[config.mk]
export PLATFORM = ihp-sg13g2
export DESIGN_NAME = switch_allocator
export DESIGN_NICKNAME = d
export VERILOG_FILES = /design/src/rtl/switch_allocator.sv
export SDC_FILE = /design/constraint.sdc
export NUM_CORES = 1
export LEC_CHECK = 0
export ABC_AREA = 1
export BUFFER_PORTS_ARGS = -buffer_cell sg13g2_buf_2
export CELL_PAD_IN_SITES_DETAIL_PLACEMENT = 1
export CELL_PAD_IN_SITES_GLOBAL_PLACEMENT = 1
export CORE_AREA = 20 20 186 189
export DETAILED_ROUTE_END_ITERATION = 7
export DIE_AREA = 0 0 206 209
export PLACE_DENSITY = 0.92
export SLEW_MARGIN = 20
export SYNTH_ARGS = -nofsm -noshare
export SYNTH_HDL_FRONTEND = slang
export SYNTH_SLANG_ARGS = --single-unit
[constraint.sdc]
create_clock -name i_clk -period 2.4 [get_ports i_clk]
set_input_delay 0.48 -clock i_clk [delete_from_list [all_inputs] [get_ports i_clk]]
set_output_delay 0.48 -clock i_clk [all_outputs]
set_load 0.1 [all_outputs]
[src/rtl/switch_allocator.sv]
// ============================================================================
//  Module   : switch_allocator
//  Purpose  : Wormhole output-port allocator. Each output has its own
//             round-robin arbiter and holds a lock on the winning input
//             until that packet's tail flit has been granted.
//  Options  : `define SA_GRANT_CNT_EN adds saturating per-output flit counters
//  Revision : 1.0  initial release
// ============================================================================
`default_nettype none

module switch_allocator #(
  parameter  int N_PORTS = 5,
  parameter  int CNT_W   = 16,
  localparam int SEL_W   = (N_PORTS > 1) ? $clog2(N_PORTS) : 1
) (
  input  logic                              i_clk,
  input  logic                              i_reset,
  input  logic [0:N_PORTS-1][0:N_PORTS-1]   i_req,
  input  logic [0:N_PORTS-1]                i_tail,
  input  logic [0:N_PORTS-1]                i_out_ready,
  output logic [0:N_PORTS-1][0:N_PORTS-1]   o_grant,
  output logic [0:N_PORTS-1]                o_in_grant,
  output logic [0:N_PORTS-1]                o_out_valid,
  output logic [0:N_PORTS-1][SEL_W-1:0]     o_xbar_sel,
  output logic [0:N_PORTS-1][CNT_W-1:0]     o_grant_cnt
);

  typedef enum logic [0:0] {
    ST_IDLE   = 1'b0,
    ST_LOCKED = 1'b1
  } state_e;

  state_e           state_q [N_PORTS];
  state_e           state_d [N_PORTS];
  logic [SEL_W-1:0] owner_q [N_PORTS];
  logic [SEL_W-1:0] owner_d [N_PORTS];
  logic [SEL_W-1:0] ptr_q   [N_PORTS];
  logic [SEL_W-1:0] ptr_d   [N_PORTS];

  logic [0:N_PORTS-1][0:N_PORTS-1] w_req_eff;
  logic [0:N_PORTS-1]              w_win_vld;
  logic [SEL_W-1:0]                w_win [N_PORTS];

  // A malformed multi-hot request row keeps only its lowest-index output.
  always_comb begin
    logic w_seen;
    w_req_eff = '0;
    w_seen    = 1'b0;
    for (int i = 0; i < N_PORTS; i++) begin
      w_seen = 1'b0;
      for (int o = 0; o < N_PORTS; o++) begin
        w_req_eff[i][o] = i_req[i][o] && !w_seen;
        w_seen          = w_seen | i_req[i][o];
      end
    end
  end

  always_comb begin
    int idx;
    idx = 0;
    for (int o = 0; o < N_PORTS; o++) begin
      w_win_vld[o] = 1'b0;
      w_win[o]     = '0;
      if (!i_reset && i_out_ready[o]) begin
        if (state_q[o] == ST_LOCKED) begin
          if (w_req_eff[owner_q[o]][o]) begin
            w_win_vld[o] = 1'b1;
            w_win[o]     = owner_q[o];
          end
        end else begin
          // Scan downwards so the candidate closest to the pointer is written last.
          for (int k = N_PORTS - 1; k >= 0; k--) begin
            idx = int'(ptr_q[o]) + k;
            if (idx >= N_PORTS) idx = idx - N_PORTS;
            if (w_req_eff[idx][o]) begin
              w_win_vld[o] = 1'b1;
              w_win[o]     = SEL_W'(idx);
            end
          end
        end
      end
    end
  end

  always_comb begin
    o_grant    = '0;
    o_in_grant = '0;
    for (int o = 0; o < N_PORTS; o++) begin
      o_out_valid[o] = w_win_vld[o];
      o_xbar_sel[o]  = w_win_vld[o] ? w_win[o] : '0;
      for (int i = 0; i < N_PORTS; i++) begin
        o_grant[i][o] = w_win_vld[o] && (w_win[o] == SEL_W'(i));
      end
    end
    for (int i = 0; i < N_PORTS; i++) begin
      o_in_grant[i] = |o_grant[i];
    end
  end

  always_comb begin
    for (int o = 0; o < N_PORTS; o++) begin
      state_d[o] = state_q[o];
      owner_d[o] = owner_q[o];
      ptr_d[o]   = ptr_q[o];
      if (w_win_vld[o]) begin
        if (i_tail[w_win[o]]) begin
          state_d[o] = ST_IDLE;
          ptr_d[o]   = (w_win[o] == SEL_W'(N_PORTS - 1)) ? '0 : w_win[o] + 1'b1;
        end else begin
          state_d[o] = ST_LOCKED;
          owner_d[o] = w_win[o];
        end
      end
    end
  end

  always_ff @(posedge i_clk) begin
    for (int o = 0; o < N_PORTS; o++) begin
      if (i_reset) begin
        state_q[o] <= ST_IDLE;
        owner_q[o] <= '0;
        ptr_q[o]   <= '0;
      end else begin
        state_q[o] <= state_d[o];
        owner_q[o] <= owner_d[o];
        ptr_q[o]   <= ptr_d[o];
      end
    end
  end

`ifdef SA_GRANT_CNT_EN
  logic [CNT_W-1:0] cnt_q [N_PORTS];

  always_ff @(posedge i_clk) begin
    for (int o = 0; o < N_PORTS; o++) begin
      if (i_reset) begin
        cnt_q[o] <= '0;
      end else if (o_out_valid[o] && (cnt_q[o] != {CNT_W{1'b1}})) begin
        cnt_q[o] <= cnt_q[o] + 1'b1;
      end
    end
  end

  always_comb begin
    for (int o = 0; o < N_PORTS; o++) begin
      o_grant_cnt[o] = cnt_q[o];
    end
  end
`else
  assign o_grant_cnt = '0;
`endif

endmodule

`default_nettype wire

==> summary.txt, run 1 <==
Clock tree
  – Clock sinks: 35
  – Num CTS Buffers: 9
  – CTS Hold Bufs: 0
  – H-Tree Depth: 3
  – Clk root buf: buf_8
  – CTS Buffer Depth: 2

Logic synthesis
  – Cells after synthesis: 1104
  – Top-count cell post-synth: nand2_1
  – Post-synthesis xor/xnor area fraction: less than 1%
  – Seq/Total Area, Yosys: between 15 and 20%
  – Mapped Area: 10800 µm²
  – Top cells by area, synth: nand2_1 (16%), dfrbpq_1 (16%), nor2_1 (7.2%), a21oi_1 (7.1%), inv_1 (7.0%)
  – Simple-gate portion of the synthesized area: a little under half
  – Main combinational cell family by area after synthesis: simple AND/OR/NAND/NOR gates
  – Post-synth top flop: dfrbpq_1
  – Commonest cells post-synth: nand2_1 (238), inv_1 (138), nor2_1 (107), buf_1 (94), a21oi_1 (85)
  – Ys Warns: 1
  – Compound-gate portion of the synthesized area: about 16%
  – Yosys top cell area share: approximately 16%
  – #FFs+latches synth: 35
  – Biggest area consumer among synthesized cells: nand2_1
  – Mean Syn Cell Area: about 9.8 µm²
  – Unique masters post-synth: 38
  – Mux contribution to synthesized area: 0%

Status
  – Err: [ERROR DPL-0033] detailed placement checks failed during check placement.
  – Failed at: global routing (5_1_grt)
  – Outcome: stopped before the end

Placement
  – Placed insts: around 1.5k
  – Placement Setup Slack: -718 ps
  – # port buffers: 86
  – Detailed-placement wirelength estimate: between 30 and 40 mm
  – GPL Wtd Cong: between 0.5 and 0.6

STA
  – WEP type: output port
  – Worst endpoint after global-route timing repair: o_in_grant[0]

Die
  – Initial core utilization: about two fifths
  – Ports: 167
  – Chip width: a little over 200 µm
  – Std cell rows: 44
  – Die Y-Extent: approximately 210 µm

Global routing
  – Largest net degree at the start of global routing: 9
  – Initial antenna violation count: 0
-- cell families after synthesis --
kind of cell | count (synthesis)
AO/OA/AOI/OAI | 177
XOR/XNOR | 6
buffers and inverters | 278
flip-flops | 35
other | 2
AND/OR/NAND/NOR | 606
-- through the flow --
step,cell area (µm²),hold WS [ps],utilization [%]
after detailed placement,15600,302,56.5
after global placement,15600,290,56.5
after CTS,18600,311,67.4
after floorplan,11900,277,-
-- timing repair --
| action | in CTS |
|---|---|
| endpoints found under the setup margin | 85 |
| gates resized for setup | 344 |
| pin swaps | 107 |
| setup buffers | 145 |
==> run 2, diff against run 1 <==
--- a/config.mk
+++ b/config.mk
@@ -7,12 +7,10 @@
 export LEC_CHECK = 0
 export ABC_AREA = 1
 export BUFFER_PORTS_ARGS = -buffer_cell sg13g2_buf_2
-export CELL_PAD_IN_SITES_DETAIL_PLACEMENT = 1
-export CELL_PAD_IN_SITES_GLOBAL_PLACEMENT = 1
 export CORE_AREA = 20 20 186 189
 export DETAILED_ROUTE_END_ITERATION = 7
 export DIE_AREA = 0 0 206 209
-export PLACE_DENSITY = 0.92
+export PLACE_DENSITY_LB_ADDON = 0.15
 export SLEW_MARGIN = 20
 export SYNTH_ARGS = -nofsm -noshare
 export SYNTH_HDL_FRONTEND = slang
==> summary.txt, run 2 <==
Die
  – Chip width: approximately 210 µm
  – Ports: approximately 170
  – Initial core utilization: between 30% and 40%
  – Core Footprint: approximately 28000 µm²
  – Die Y-Extent: between 200 and 250 µm
  – Std cell rows: 44
  – Full die area: about 43000 µm²
  – Tapcells: 0

Critical path
  – Crit Path Class: in2out
  – CP startpoint kind: input port
  – Reg-to-reg critical path endpoint: ptr_q[4][2]$_SDFFE_PP0P_
  – Worst reg2reg path depth: 31
  – R2r startpoint: ptr_q[4][0]$_SDFFE_PP0P_
  – Worst EP required: 1920 ps
  – Crit-path max FO: 6
  – CP Capture Type: output pin
  – Crit path from: i_req[14]
  – Critical Path End: o_in_grant[0]
  – Setup slack, reg-to-reg: -100 ps
  – Crit path DAT: ~2400 ps

Route
  – DR vias: around 8.8k
  – Antenna viol nets, final: 0
  – Initial DRC count: about 660
  – First-pass DRT Iterations: 5
  – Residual DRC: 0
  – Vias/cell: between 5 and 6
  – Total Wirelength: ~37 mm
  – Per-cell routed wire length: about 22 µm

Power
  – Leakage: 737 nW
  – Pwr Density: roughly 220 nW/µm²
  – Total power: 0.00418 W
  – Gate power share: 67.4%
  – Sw Ratio: 44.1%
  – P_sw: approximately 0.0018 W
  – Clock network fraction of total power: between 10% and 20%
  – Register share of total power: about a fifth
  – Internal Power: approximately 0.0023 W
  – Maximum vdd drop: just over 7000 µV

STA
  – Max-fanout violation count: 0
  – Slew @ Worst Pin: approximately 250 ps
  – Final worst setup slack: -483 ps
  – Clk_skew: ~9.5 ps
  – Max Fclk: 347 MHz
  – Final worst path period need: slightly below 3000 ps
  – Final period utilization: 120%
  – Rel. slew slack: about nine tenths
  – Final max-slew violation count: 0
  – Final Setup Violations: 61
  – RSZ-0062 raised after global routing: true
  – Fin. Hold Viols: 0

Logic synthesis
  – Top cells by area, synth: nand2_1 (16%), dfrbpq_1 (16%), nor2_1 (7.2%), a21oi_1 (7.1%), inv_1 (7.0%)
  – Seq/Total Area, Yosys: 15.9%
  – Yosys top cell area share: roughly 16%
  – Unique masters post-synth: 38
  – Top-count cell post-synth: nand2_1
  – Mapped Area: ~11000 µm²
  – Ys Warns: 1
  – Biggest area consumer among synthesized cells: nand2_1
  – #FFs+latches synth: 35
  – Post-synth top flop: dfrbpq_1
  – Mean Syn Cell Area: between 9 and 10 µm²
  – Commonest cells post-synth: nand2_1 (238), inv_1 (138), nor2_1 (107), buf_1 (94), a21oi_1 (85)
  – Cells after synthesis: approximately 1.1k

Layout
  – Most frequent cells in the layout: buf_1 (348), nand2_1 (186), nand2_2 (119), inv_1 (109), buf_2 (81)
  – Area Overhead vs Synth: 77.2%
  – Fill cell count: approximately 1.4k
  – Biggest regs: owner_q x15, ptr_q x15, state_q x5
  – NumNets Final: 1708
  – N_diodes: 0
  – Share of layout cells above drive strength 1: a little under a third
  – Most common cell after layout, fill and taps aside: buf_1
  – Util after Layout: between 60% and 70%

Clock tree
  – CTS Buffer Depth: 2
  – Worst skew pair latency: approximately 180 ps
  – Clock sinks: 35
  – Clk slew on worst S/H paths: 30 ps
  – Num CTS Buffers: 9
  – Clk root buf: buf_8
  – CTS tree: done
  – H-Tree Depth: 3

Placement
  – # port buffers: 86
  – Placement Setup Slack: -464 ps
  – GPL Wtd Cong: between 0.5 and 0.6
  – Detailed-placement wirelength estimate: between 20 and 30 mm

Global routing
  – GRT Total Usage: 10.5%
  – Initial antenna violation count: 0
  – First-pass GRT wire length: between 50 and 60 mm
  – GRT Residual Overflow: 0
  – Largest net degree at the start of global routing: 9
  – Number of global-route vias before repair: roughly 8.4k

Status
  – Outcome: complete, but fails checks
  – Failing checks: negative setup slack

Worst hold path
  – Hold Crit Class: reg2reg

Job
  – Max cap viols: 0
run 2: per-stage QoR:
step,cell area [µm²],setup TNS (ps),cells,hold WS (ps)
floorplan,11900,-4180,1217,277
global placement,16200,-17290,1560,291
detailed placement,16200,-19750,1560,297
CTS,18000,-7710,1634,305
global route,19100,-20960,1674,330
finish,19100,-10390,1674,302
run 2: cell families after synthesis:
family                    Yosys count  share of synthesized area [%]
DFF                                35                           15.9
buffers and inverters             278                           19.6
AOI/OAI and AO/OA                 177                           15.7
and+or+nand+nor                   606                           47.9
xor gates and xnor gates            6                          0.807
other                               2                          0.135
run 2: power groups by stage:
| stage | Combinational, W | Sequential (W) | Clock, W |
|---|---|---|---|
| global placement | 0.00231 | 0.000892 | 0 |
| CTS | 0.00258 | 0.000886 | 0.000483 |
| floorplan | 0.00148 | 0.000875 | 0 |
| detailed placement | 0.00233 | 0.000892 | 0 |
| global route | 0.00299 | 0.000892 | 0.000512 |
| finish | 0.00282 | 0.000888 | 0.000475 |
run 2: routing by layer:
layer | vias up | share of wire [%] | GRT usage, % | wire [µm]
Metal5 | - | 0.10 | 0 | 38
Metal4 | 4 | 7.2 | 0.214 | 2640
Metal3 | 389 | 41 | 16.1 | 15100
Metal2 | 3928 | 51 | 26.7 | 18800
Metal1 | 4465 | - | - | -
run 2: how the worst min path moves through the flow:
stage,end,depth (start not counted),slack [ps],start
after floorplan,owner_q[0][2]$_SDFFE_PP0P_,2,280,owner_q[0][2]$_SDFFE_PP0P_
after global placement,owner_q[3][2]$_SDFFE_PP0P_,2,290,owner_q[3][2]$_SDFFE_PP0P_
after detailed placement,owner_q[2][2]$_SDFFE_PP0P_,2,300,owner_q[2][2]$_SDFFE_PP0P_
after CTS,owner_q[4][1]$_SDFFE_PP0P_,2,310,owner_q[4][1]$_SDFFE_PP0P_
after global routing,owner_q[0][2]$_SDFFE_PP0P_,2,330,owner_q[0][2]$_SDFFE_PP0P_
final,owner_q[0][2]$_SDFFE_PP0P_,2,300,owner_q[0][2]$_SDFFE_PP0P_
run 2: repair_timing:
item / 4_1_cts / 5_1_grt
setup buffers: 74 / 69
endpoints found under the setup margin: 74 / 85
hold buffers: 0 / 0
resized for setup: 195 / 157
pin swaps: 76 / 93
run 2: critical path: stages:
cell and delay, ps:
buf_16 60, inv_8 20, nand3_1 80, buf_4 100, nor2b_1 70, nand2_2 130
buf_1 110, buf_1 70, o21ai_1 80, a22oi_1 80, or3_1 160, nand2_1 80
nand2_1 90, nand2_2 60, nand2_2 80, buf_8 110, nand2_1 60, nor3_2 60
nor3_2 80, nand3_1 190, buf_16 150
run 2: cell type report:
cell class / count / area (µm²) / area share [%]
Timing Repair Buffer: 561 / 7650 / 40.0
Multi-Input combinational cell: 789 / 7520 / 39.3
Sequential cell: 35 / 1720 / 8.99
Inverter: 160 / 1160 / 6.09
Tie cell: 115 / 835 / 4.36
Clock buffer: 9 / 212 / 1.11
Clock inverter: 5 / 27.2 / 0.142
Power figures use the tool's default switching activity.
==> run 3, diff against run 2 <==
--- a/config.mk
+++ b/config.mk
@@ -7,6 +7,8 @@
 export LEC_CHECK = 0
 export ABC_AREA = 1
 export BUFFER_PORTS_ARGS = -buffer_cell sg13g2_buf_2
+export CELL_PAD_IN_SITES_DETAIL_PLACEMENT = 1
+export CELL_PAD_IN_SITES_GLOBAL_PLACEMENT = 1
 export CORE_AREA = 20 20 186 189
 export DETAILED_ROUTE_END_ITERATION = 7
 export DIE_AREA = 0 0 206 209
==> summary.txt, run 3 (same netlist as run 2, synthesis figures left out) <==
Status
  – Outcome: complete, but fails checks
  – Failing checks: negative setup slack

Power
  – Total power: roughly 0.0046 W
  – Internal Power: 0.00240 W
  – P_sw: between 0.002 and 0.0025 W
  – Sw Ratio: a little under 50%
  – Leakage: ~460 nW
  – Maximum vdd drop: ~6000 µV
  – Clock network fraction of total power: a little over a tenth
  – Register share of total power: about 20%
  – Pwr Density: 234 nW/µm²
  – Gate power share: 69.5%

Critical path
  – Critical path's slowest cell: nand3_1
  – Crit Path Class: in2out
  – Crit-path max FO: 4
  – CP Capture Type: output pin
  – Slowest stage delay, CP: 230 ps
  – CP startpoint kind: input port
  – CP bufs+invs: 7
  – Crit-path most repeated cell: nand2_2
  – Crit path max-delay family: simple AND/OR/NAND/NOR gates
  – Worst EP required: roughly 1900 ps
  – Crit path DAT: approximately 2700 ps

Route
  – Vias/cell: around 6.5
  – Antenna viol nets, final: 0
  – First-pass DRT Iterations: 5
  – Initial DRC count: roughly 1.2k
  – Per-cell routed wire length: about 37 µm
  – Total Wirelength: slightly above 60 mm
  – Residual DRC: 0
  – DR vias: about 11k

STA
  – Final max-slew violation count: 0
  – Final period utilization: 133%
  – Max Fclk: about 310 MHz
  – Clk_skew: slightly below 7 ps
  – Final Setup Violations: 85
  – Final worst setup slack: -785 ps
  – Final worst path period need: approximately 3200 ps
  – Max-fanout violation count: 0
  – Rel. slew slack: 85.4%
  – RSZ-0062 raised after global routing: true
  – Setup TNS: -38360 ps
  – Slew @ Worst Pin: ~370 ps
  – Fin. Hold Viols: 0

Layout
  – Biggest regs: owner_q x15, ptr_q x15, state_q x5
  – Most frequent cells in the layout: buf_1 (331), nand2_2 (167), nand2_1 (138), inv_1 (103), buf_2 (102)
  – Share of layout cells above drive strength 1: approximately 37%
  – N_diodes: 0
  – NumNets Final: approximately 1.7k
  – Fill cell count: between 2k and 2.5k
  – Most common cell after layout, fill and taps aside: buf_1
  – Area Overhead vs Synth: 82.9%

Die
  – Die Y-Extent: between 200 and 250 µm
  – Chip width: just over 200 µm
  – Full die area: around 43000 µm²
  – Initial core utilization: between 30% and 40%
  – Std cell rows: between 40 and 50
  – Tapcells: 0
  – Core Footprint: ~28000 µm²
  – Ports: about 170

Global routing
  – First-pass GRT wire length: roughly 73 mm
  – Largest net degree at the start of global routing: 9
  – GRT Total Usage: 14.9%
  – Initial antenna violation count: 0
  – Number of global-route vias before repair: around 9.6k
  – GRT Residual Overflow: 0

Clock tree
  – Worst skew pair latency: roughly 190 ps
  – Clock sinks: 35
  – Clk slew on worst S/H paths: 30 ps
  – H-Tree Depth: 3
  – Clk root buf: buf_8
  – CTS Buffer Depth: 2
  – CTS tree: done
  – Num CTS Buffers: 9
  – CTS Hold Bufs: 0

Placement
  – Placement Setup Slack: -582 ps
  – Detailed-placement wirelength estimate: 31.9 mm
  – GPL Wtd Cong: roughly 0.61
  – # port buffers: between 80 and 90

Job
  – Max cap viols: 0

Worst hold path
  – Hold Crit Class: reg2reg
-- run 3: cell types whose count changed in the layout (fill, tap and decap cells not counted), sizes merged --
cell | previous run | this run
buf | 570 | 586
-- run 3: repair_timing --
action                                  4_1_cts  5_1_grt
endpoints found under the setup margin       78       85
setup buffers                                83      119
gates resized for setup                     245      222
pin swaps                                    94      119
-- run 3: area by class of cell --
type	instances	area, µm²	area share (%)
Sequential cell	35	1730	8.76
Timing Repair Buffer	577	7980	40.4
Clock inverter	5	27.2	0.138
Multi-Input combinational cell	789	7770	39.4
Tie cell	115	835	4.23
Inverter	160	1190	6.01
Clock buffer	9	212	1.08
-- run 3: path summary, 6_finish.rpt --
check,start,end,slack (ps),depth (start not counted)
hold / removal,owner_q[4][1]$_SDFFE_PP0P_,owner_q[4][1]$_SDFFE_PP0P_,330,2
setup reg to reg,ptr_q[3][0]$_SDFFE_PP0P_,owner_q[3][0]$_SDFFE_PP0P_,-570,28
hold reg to reg,owner_q[4][1]$_SDFFE_PP0P_,owner_q[4][1]$_SDFFE_PP0P_,330,2
setup / recovery,i_req[8],o_in_grant[0],-790,25
-- run 3: metrics by stage --
stage / area (µm²) / std cells / utilization [%] / hold slack [ps]
after floorplan: 11900 / 1217 / - / 277
after global placement: 15800 / 1514 / 57.5 / 290
after detailed placement: 15800 / 1514 / 57.5 / 294
after CTS: 18000 / 1593 / 65.3 / 311
after global routing: 19700 / 1690 / 71.7 / 353
final: 19700 / 1690 / 71.7 / 333
-- run 3: tightest hold or removal path, stage by stage (launching register included) --
cell and delay [ps]:
dfrbpq_1 210, a21oi_2 60, a21oi_2 40
-- run 3: power groups by stage --
| stage | Sequential (W) | Clock, W | Combinational (W) |
|---|---|---|---|
| 2_1_floorplan | 0.000875 | 0 | 0.00148 |
| 3_3_place_gp | 0.000895 | 0 | 0.00227 |
| 3_5_place_dp | 0.000898 | 0 | 0.00233 |
| 4_1_cts | 0.000893 | 0.000473 | 0.00262 |
| 5_1_grt | 0.000906 | 0.000530 | 0.00333 |
| 6_report | 0.000902 | 0.000506 | 0.00321 |
-- run 3: per-layer routing --
layer | wire length [µm] | vias up | share of wire, % | track usage [%]
Metal3 | 23100 | 1109 | 37 | 20.7
Metal4 | 9080 | 9 | 15 | 1.98
Metal1 | - | 4493 | - | -
Metal2 | 29800 | 5436 | 48 | 39.3
Metal5 | 36 | - | 0.058 | 0
==> run 4, diff against run 3 <==
--- a/config.mk
+++ b/config.mk
@@ -5,13 +5,12 @@
 export SDC_FILE = /design/constraint.sdc
 export NUM_CORES = 1
 export LEC_CHECK = 0
-export ABC_AREA = 1
 export BUFFER_PORTS_ARGS = -buffer_cell sg13g2_buf_2
 export CELL_PAD_IN_SITES_DETAIL_PLACEMENT = 1
 export CELL_PAD_IN_SITES_GLOBAL_PLACEMENT = 1
-export CORE_AREA = 20 20 186 189
+export CORE_AREA = 20 20 195 198
 export DETAILED_ROUTE_END_ITERATION = 7
-export DIE_AREA = 0 0 206 209
+export DIE_AREA = 0 0 215 218
 export PLACE_DENSITY_LB_ADDON = 0.15
 export SLEW_MARGIN = 20
 export SYNTH_ARGS = -nofsm -noshare
==> summary.txt, run 4 <==
Status
  – Outcome: complete, but fails checks
  – Failing checks: negative setup slack

STA
  – Final max-slew violation count: 0
  – Max Fclk: around 320 MHz
  – Final worst setup slack: -716 ps
  – Clk_skew: roughly 9.3 ps
  – Slew @ Worst Pin: roughly 320 ps
  – Final period utilization: 130%
  – Fin. Hold Viols: 0
  – Rel. slew slack: between 80% and 90%
  – Max-fanout violation count: 0
  – Hold WS: 407 ps
  – Final Setup Violations: 85
  – Final worst path period need: between 3000 and 4000 ps
  – RSZ-0062 raised after global routing: true

Logic synthesis
  – Mapped Area: 12900 µm²
  – Ys Warns: 1
  – Post-synth top flop: dfrbpq_1
  – Top-count cell post-synth: buf_1
  – Biggest area consumer among synthesized cells: dfrbpq_1
  – Commonest cells post-synth: buf_1 (132), o21ai_1 (115), nor2_1 (113), nand2_1 (89), a21oi_1 (83)
  – Yosys top cell area share: between 10% and 20%
  – Cells after synthesis: between 1k and 1.5k
  – Seq/Total Area, Yosys: a little over an eighth
  – #FFs+latches synth: 35
  – Mean Syn Cell Area: between 10 and 15 µm²
  – Unique masters post-synth: 38
  – Top cells by area, synth: dfrbpq_1 (13%), o21ai_1 (8.1%), buf_1 (7.4%), nor2_1 (6.4%), a21oi_1 (5.8%)

Worst hold path
  – Hold Crit Class: reg2reg
  – Hold Startpoint: state_q[2]$_SDFFE_PP0P_

Layout
  – Most frequent cells in the layout: buf_1 (378), buf_2 (146), o21ai_1 (115), nor2_1 (85), buf_8 (85)
  – Fill cell count: 2169
  – Area of the multi-input gates: just under 10000 µm²
  – N_diodes: 0
  – Most common cell after layout, fill and taps aside: buf_1
  – Seq. cell area: 1720 µm²
  – NumNets Final: 1825
  – Biggest regs: owner_q x15, ptr_q x15, state_q x5
  – Share of layout cells above drive strength 1: a little over a quarter
  – Area Overhead vs Synth: 71.0%

Clock tree
  – Num CTS Buffers: 9
  – Worst skew pair latency: 190 ps
  – Clk root buf: buf_8
  – H-Tree Depth: 3
  – CTS tree: done
  – CTS Buffer Depth: 2
  – Clock sinks: 35
  – Clk slew on worst S/H paths: around 30 ps
  – CTS Hold Bufs: 0

Die
  – Die Y-Extent: 218 µm
  – Ports: 167
  – Core Footprint: slightly above 30000 µm²
  – Std cell rows: 46
  – Initial core utilization: around 42%
  – Full die area: 46900 µm²
  – Tapcells: 0
  – Chip width: ~220 µm

Power
  – Internal Power: between 0.002 and 0.003 W
  – Register share of total power: approximately 17%
  – Clock network fraction of total power: around 9.7%
  – Gate power share: between 70% and 80%
  – Maximum vdd drop: 3880 µV
  – Leakage: between 500 and 600 nW
  – P_sw: between 0.002 and 0.003 W
  – Total power: between 0.005 and 0.006 W
  – Pwr Density: about 250 nW/µm²
  – Sw Ratio: between 40% and 50%

Critical path
  – CP startpoint kind: input port
  – Crit path max-delay family: simple AND/OR/NAND/NOR gates
  – Critical path's slowest cell: o21ai_1
  – Worst EP required: between 1500 and 2000 ps
  – CP Capture Type: output pin
  – Number of cells on the critical path: 16
  – Reg-to-reg critical path endpoint: ptr_q[4][1]$_SDFFE_PP0P_
  – Crit path DAT: about 2600 ps
  – R2r startpoint: ptr_q[4][2]$_SDFFE_PP0P_
  – Cells along the critical path: buf_16 > or2_1 > buf_1 > nor3_2 > nor2b_1 > buf_1 > and2_1 > nor3_1 > a221oi_1 > o21ai_1 > nand2b_1 > and4_2 > a221oi_1 > buf_2 > nand2_2 > buf_16
  – Setup slack, reg-to-reg: -670 ps
  – CP bufs+invs: 5
  – Slowest stage delay, CP: 210 ps
  – Crit-path max FO: 5
  – Crit Path Class: in2out
  – Worst reg2reg path depth: 25
  – Critical Path End: o_in_grant[0]
  – Crit path from: i_req[14]

Route
  – Residual DRC: 0
  – Vias/cell: 7.55
  – Initial DRC count: about 1.8k
  – First-pass DRT Iterations: 5
  – Total Wirelength: between 70 and 80 mm
  – Antenna viol nets, final: 0
  – DR vias: 13.5k
  – Per-cell routed wire length: approximately 43 µm

Global routing
  – GRT Residual Overflow: 0
  – Initial antenna violation count: 0
  – First-pass GRT wire length: ~90 mm
  – Number of global-route vias before repair: between 10k and 15k
  – Largest net degree at the start of global routing: 9
  – GRT Total Usage: between 15 and 20%

Placement
  – GPL Wtd Cong: between 0.5 and 0.6
  – # port buffers: 86
  – Detailed-placement wirelength estimate: around 42 mm

Job
  – Max cap viols: 0
-- run 4: cell types whose count changed in the layout (fill, tap and decap cells not counted), sizes merged, moves of 21 or more --
| cell | delta |
|---|---|
| a21o | +21 |
| mux2 | +41 |
| a221oi | +40 |
| nand2 | -211 |
| inv | -104 |
| o21ai | +45 |
| nand2b | +26 |
| and2 | +31 |
| buf | +100 |
| a22oi | +29 |
-- run 4: worst register-to-register path, stage delays in order (launching register included) --
cell and delay (ps):
dfrbpq_1 330, inv_2 140, nor2_2 200, a22oi_1 120, or3_1 210, a221oi_1 260, a221oi_1 150, buf_2 130
nor3_2 120, nand2b_1 110, buf_1 80, buf_1 60, buf_1 80, buf_1 80, buf_1 70, buf_1 70
buf_1 70, buf_1 60, buf_1 70, buf_1 70, buf_1 60, buf_1 60, buf_2 70, a21oi_2 60
nand2b_1 90, a21oi_2 110
-- run 4: layout make-up --
class | count | share of cell area, %
clock buffers | 9 | 0.963
clock inverters | 5 | 0.123
inverters | 56 | 2.11
multi-input cells | 894 | 43.9
flip-flops and latches | 35 | 7.79
tie cells | 115 | 3.78
repair buffers | 677 | 41.3
-- run 4: kinds of logic after synthesis --
logic type | share of synthesized area, %
simple gates | 38.4
compound gates | 24.2
buf+inv | 15.7
mux | 7.84
flops | 13.3
xor+xnor | 0.450
other cells | 0.113
-- run 4: routing by layer --
layer	GRT usage [%]	wire [µm]	up-vias
Metal1	-	-	5180
Metal2	44.5	33600	6556
Metal3	22.2	28000	1730
Metal4	3.95	14800	48
Metal5	0.0302	329	-
-- run 4: power by group through the flow --
stage | clock network [W] | logic (W) | registers, W
2_1_floorplan | 0 | 0.00195 | 0.000900
3_3_place_gp | 0 | 0.00297 | 0.000948
3_5_place_dp | 0 | 0.00305 | 0.000952
4_1_cts | 0.000482 | 0.00332 | 0.000944
5_1_grt | 0.000550 | 0.00412 | 0.000966
6_report | 0.000536 | 0.00401 | 0.000961
-- run 4: per-stage QoR --
| stage | area (µm²) | setup slack [ps] | util, % | std cells | setup TNS (ps) |
|---|---|---|---|---|---|
| after floorplan | 14100 | -775 | - | 1292 | -11490 |
| after detailed placement | 18200 | -580 | 59.9 | 1621 | -24470 |
| after global routing | 22100 | -825 | 72.6 | 1791 | -37780 |
| final | 22100 | -716 | 72.6 | 1791 | -31950 |
| after CTS | 20100 | -446 | 66.2 | 1722 | -10650 |
| after global placement | 18200 | -446 | 59.9 | 1621 | -17550 |
-- run 4: worst min path at each step --
stage	to	slack, ps	cells past startpoint
2_1_floorplan	owner_q[0][2]$_SDFFE_PP0P_	280	2
3_3_place_gp	owner_q[0][2]$_SDFFE_PP0P_	310	2
3_5_place_dp	state_q[2]$_SDFFE_PP0P_	330	2
4_1_cts	state_q[2]$_SDFFE_PP0P_	340	2
5_1_grt	owner_q[0][2]$_SDFFE_PP0P_	410	2
6_report	state_q[2]$_SDFFE_PP0P_	410	2
-- run 4: what timing repair did --
item / 4_1_cts / 5_1_grt
setup endpoints to repair: 84 / 85
pin swaps: 85 / 135
setup buffers: 108 / 106
resized for setup: 155 / 259
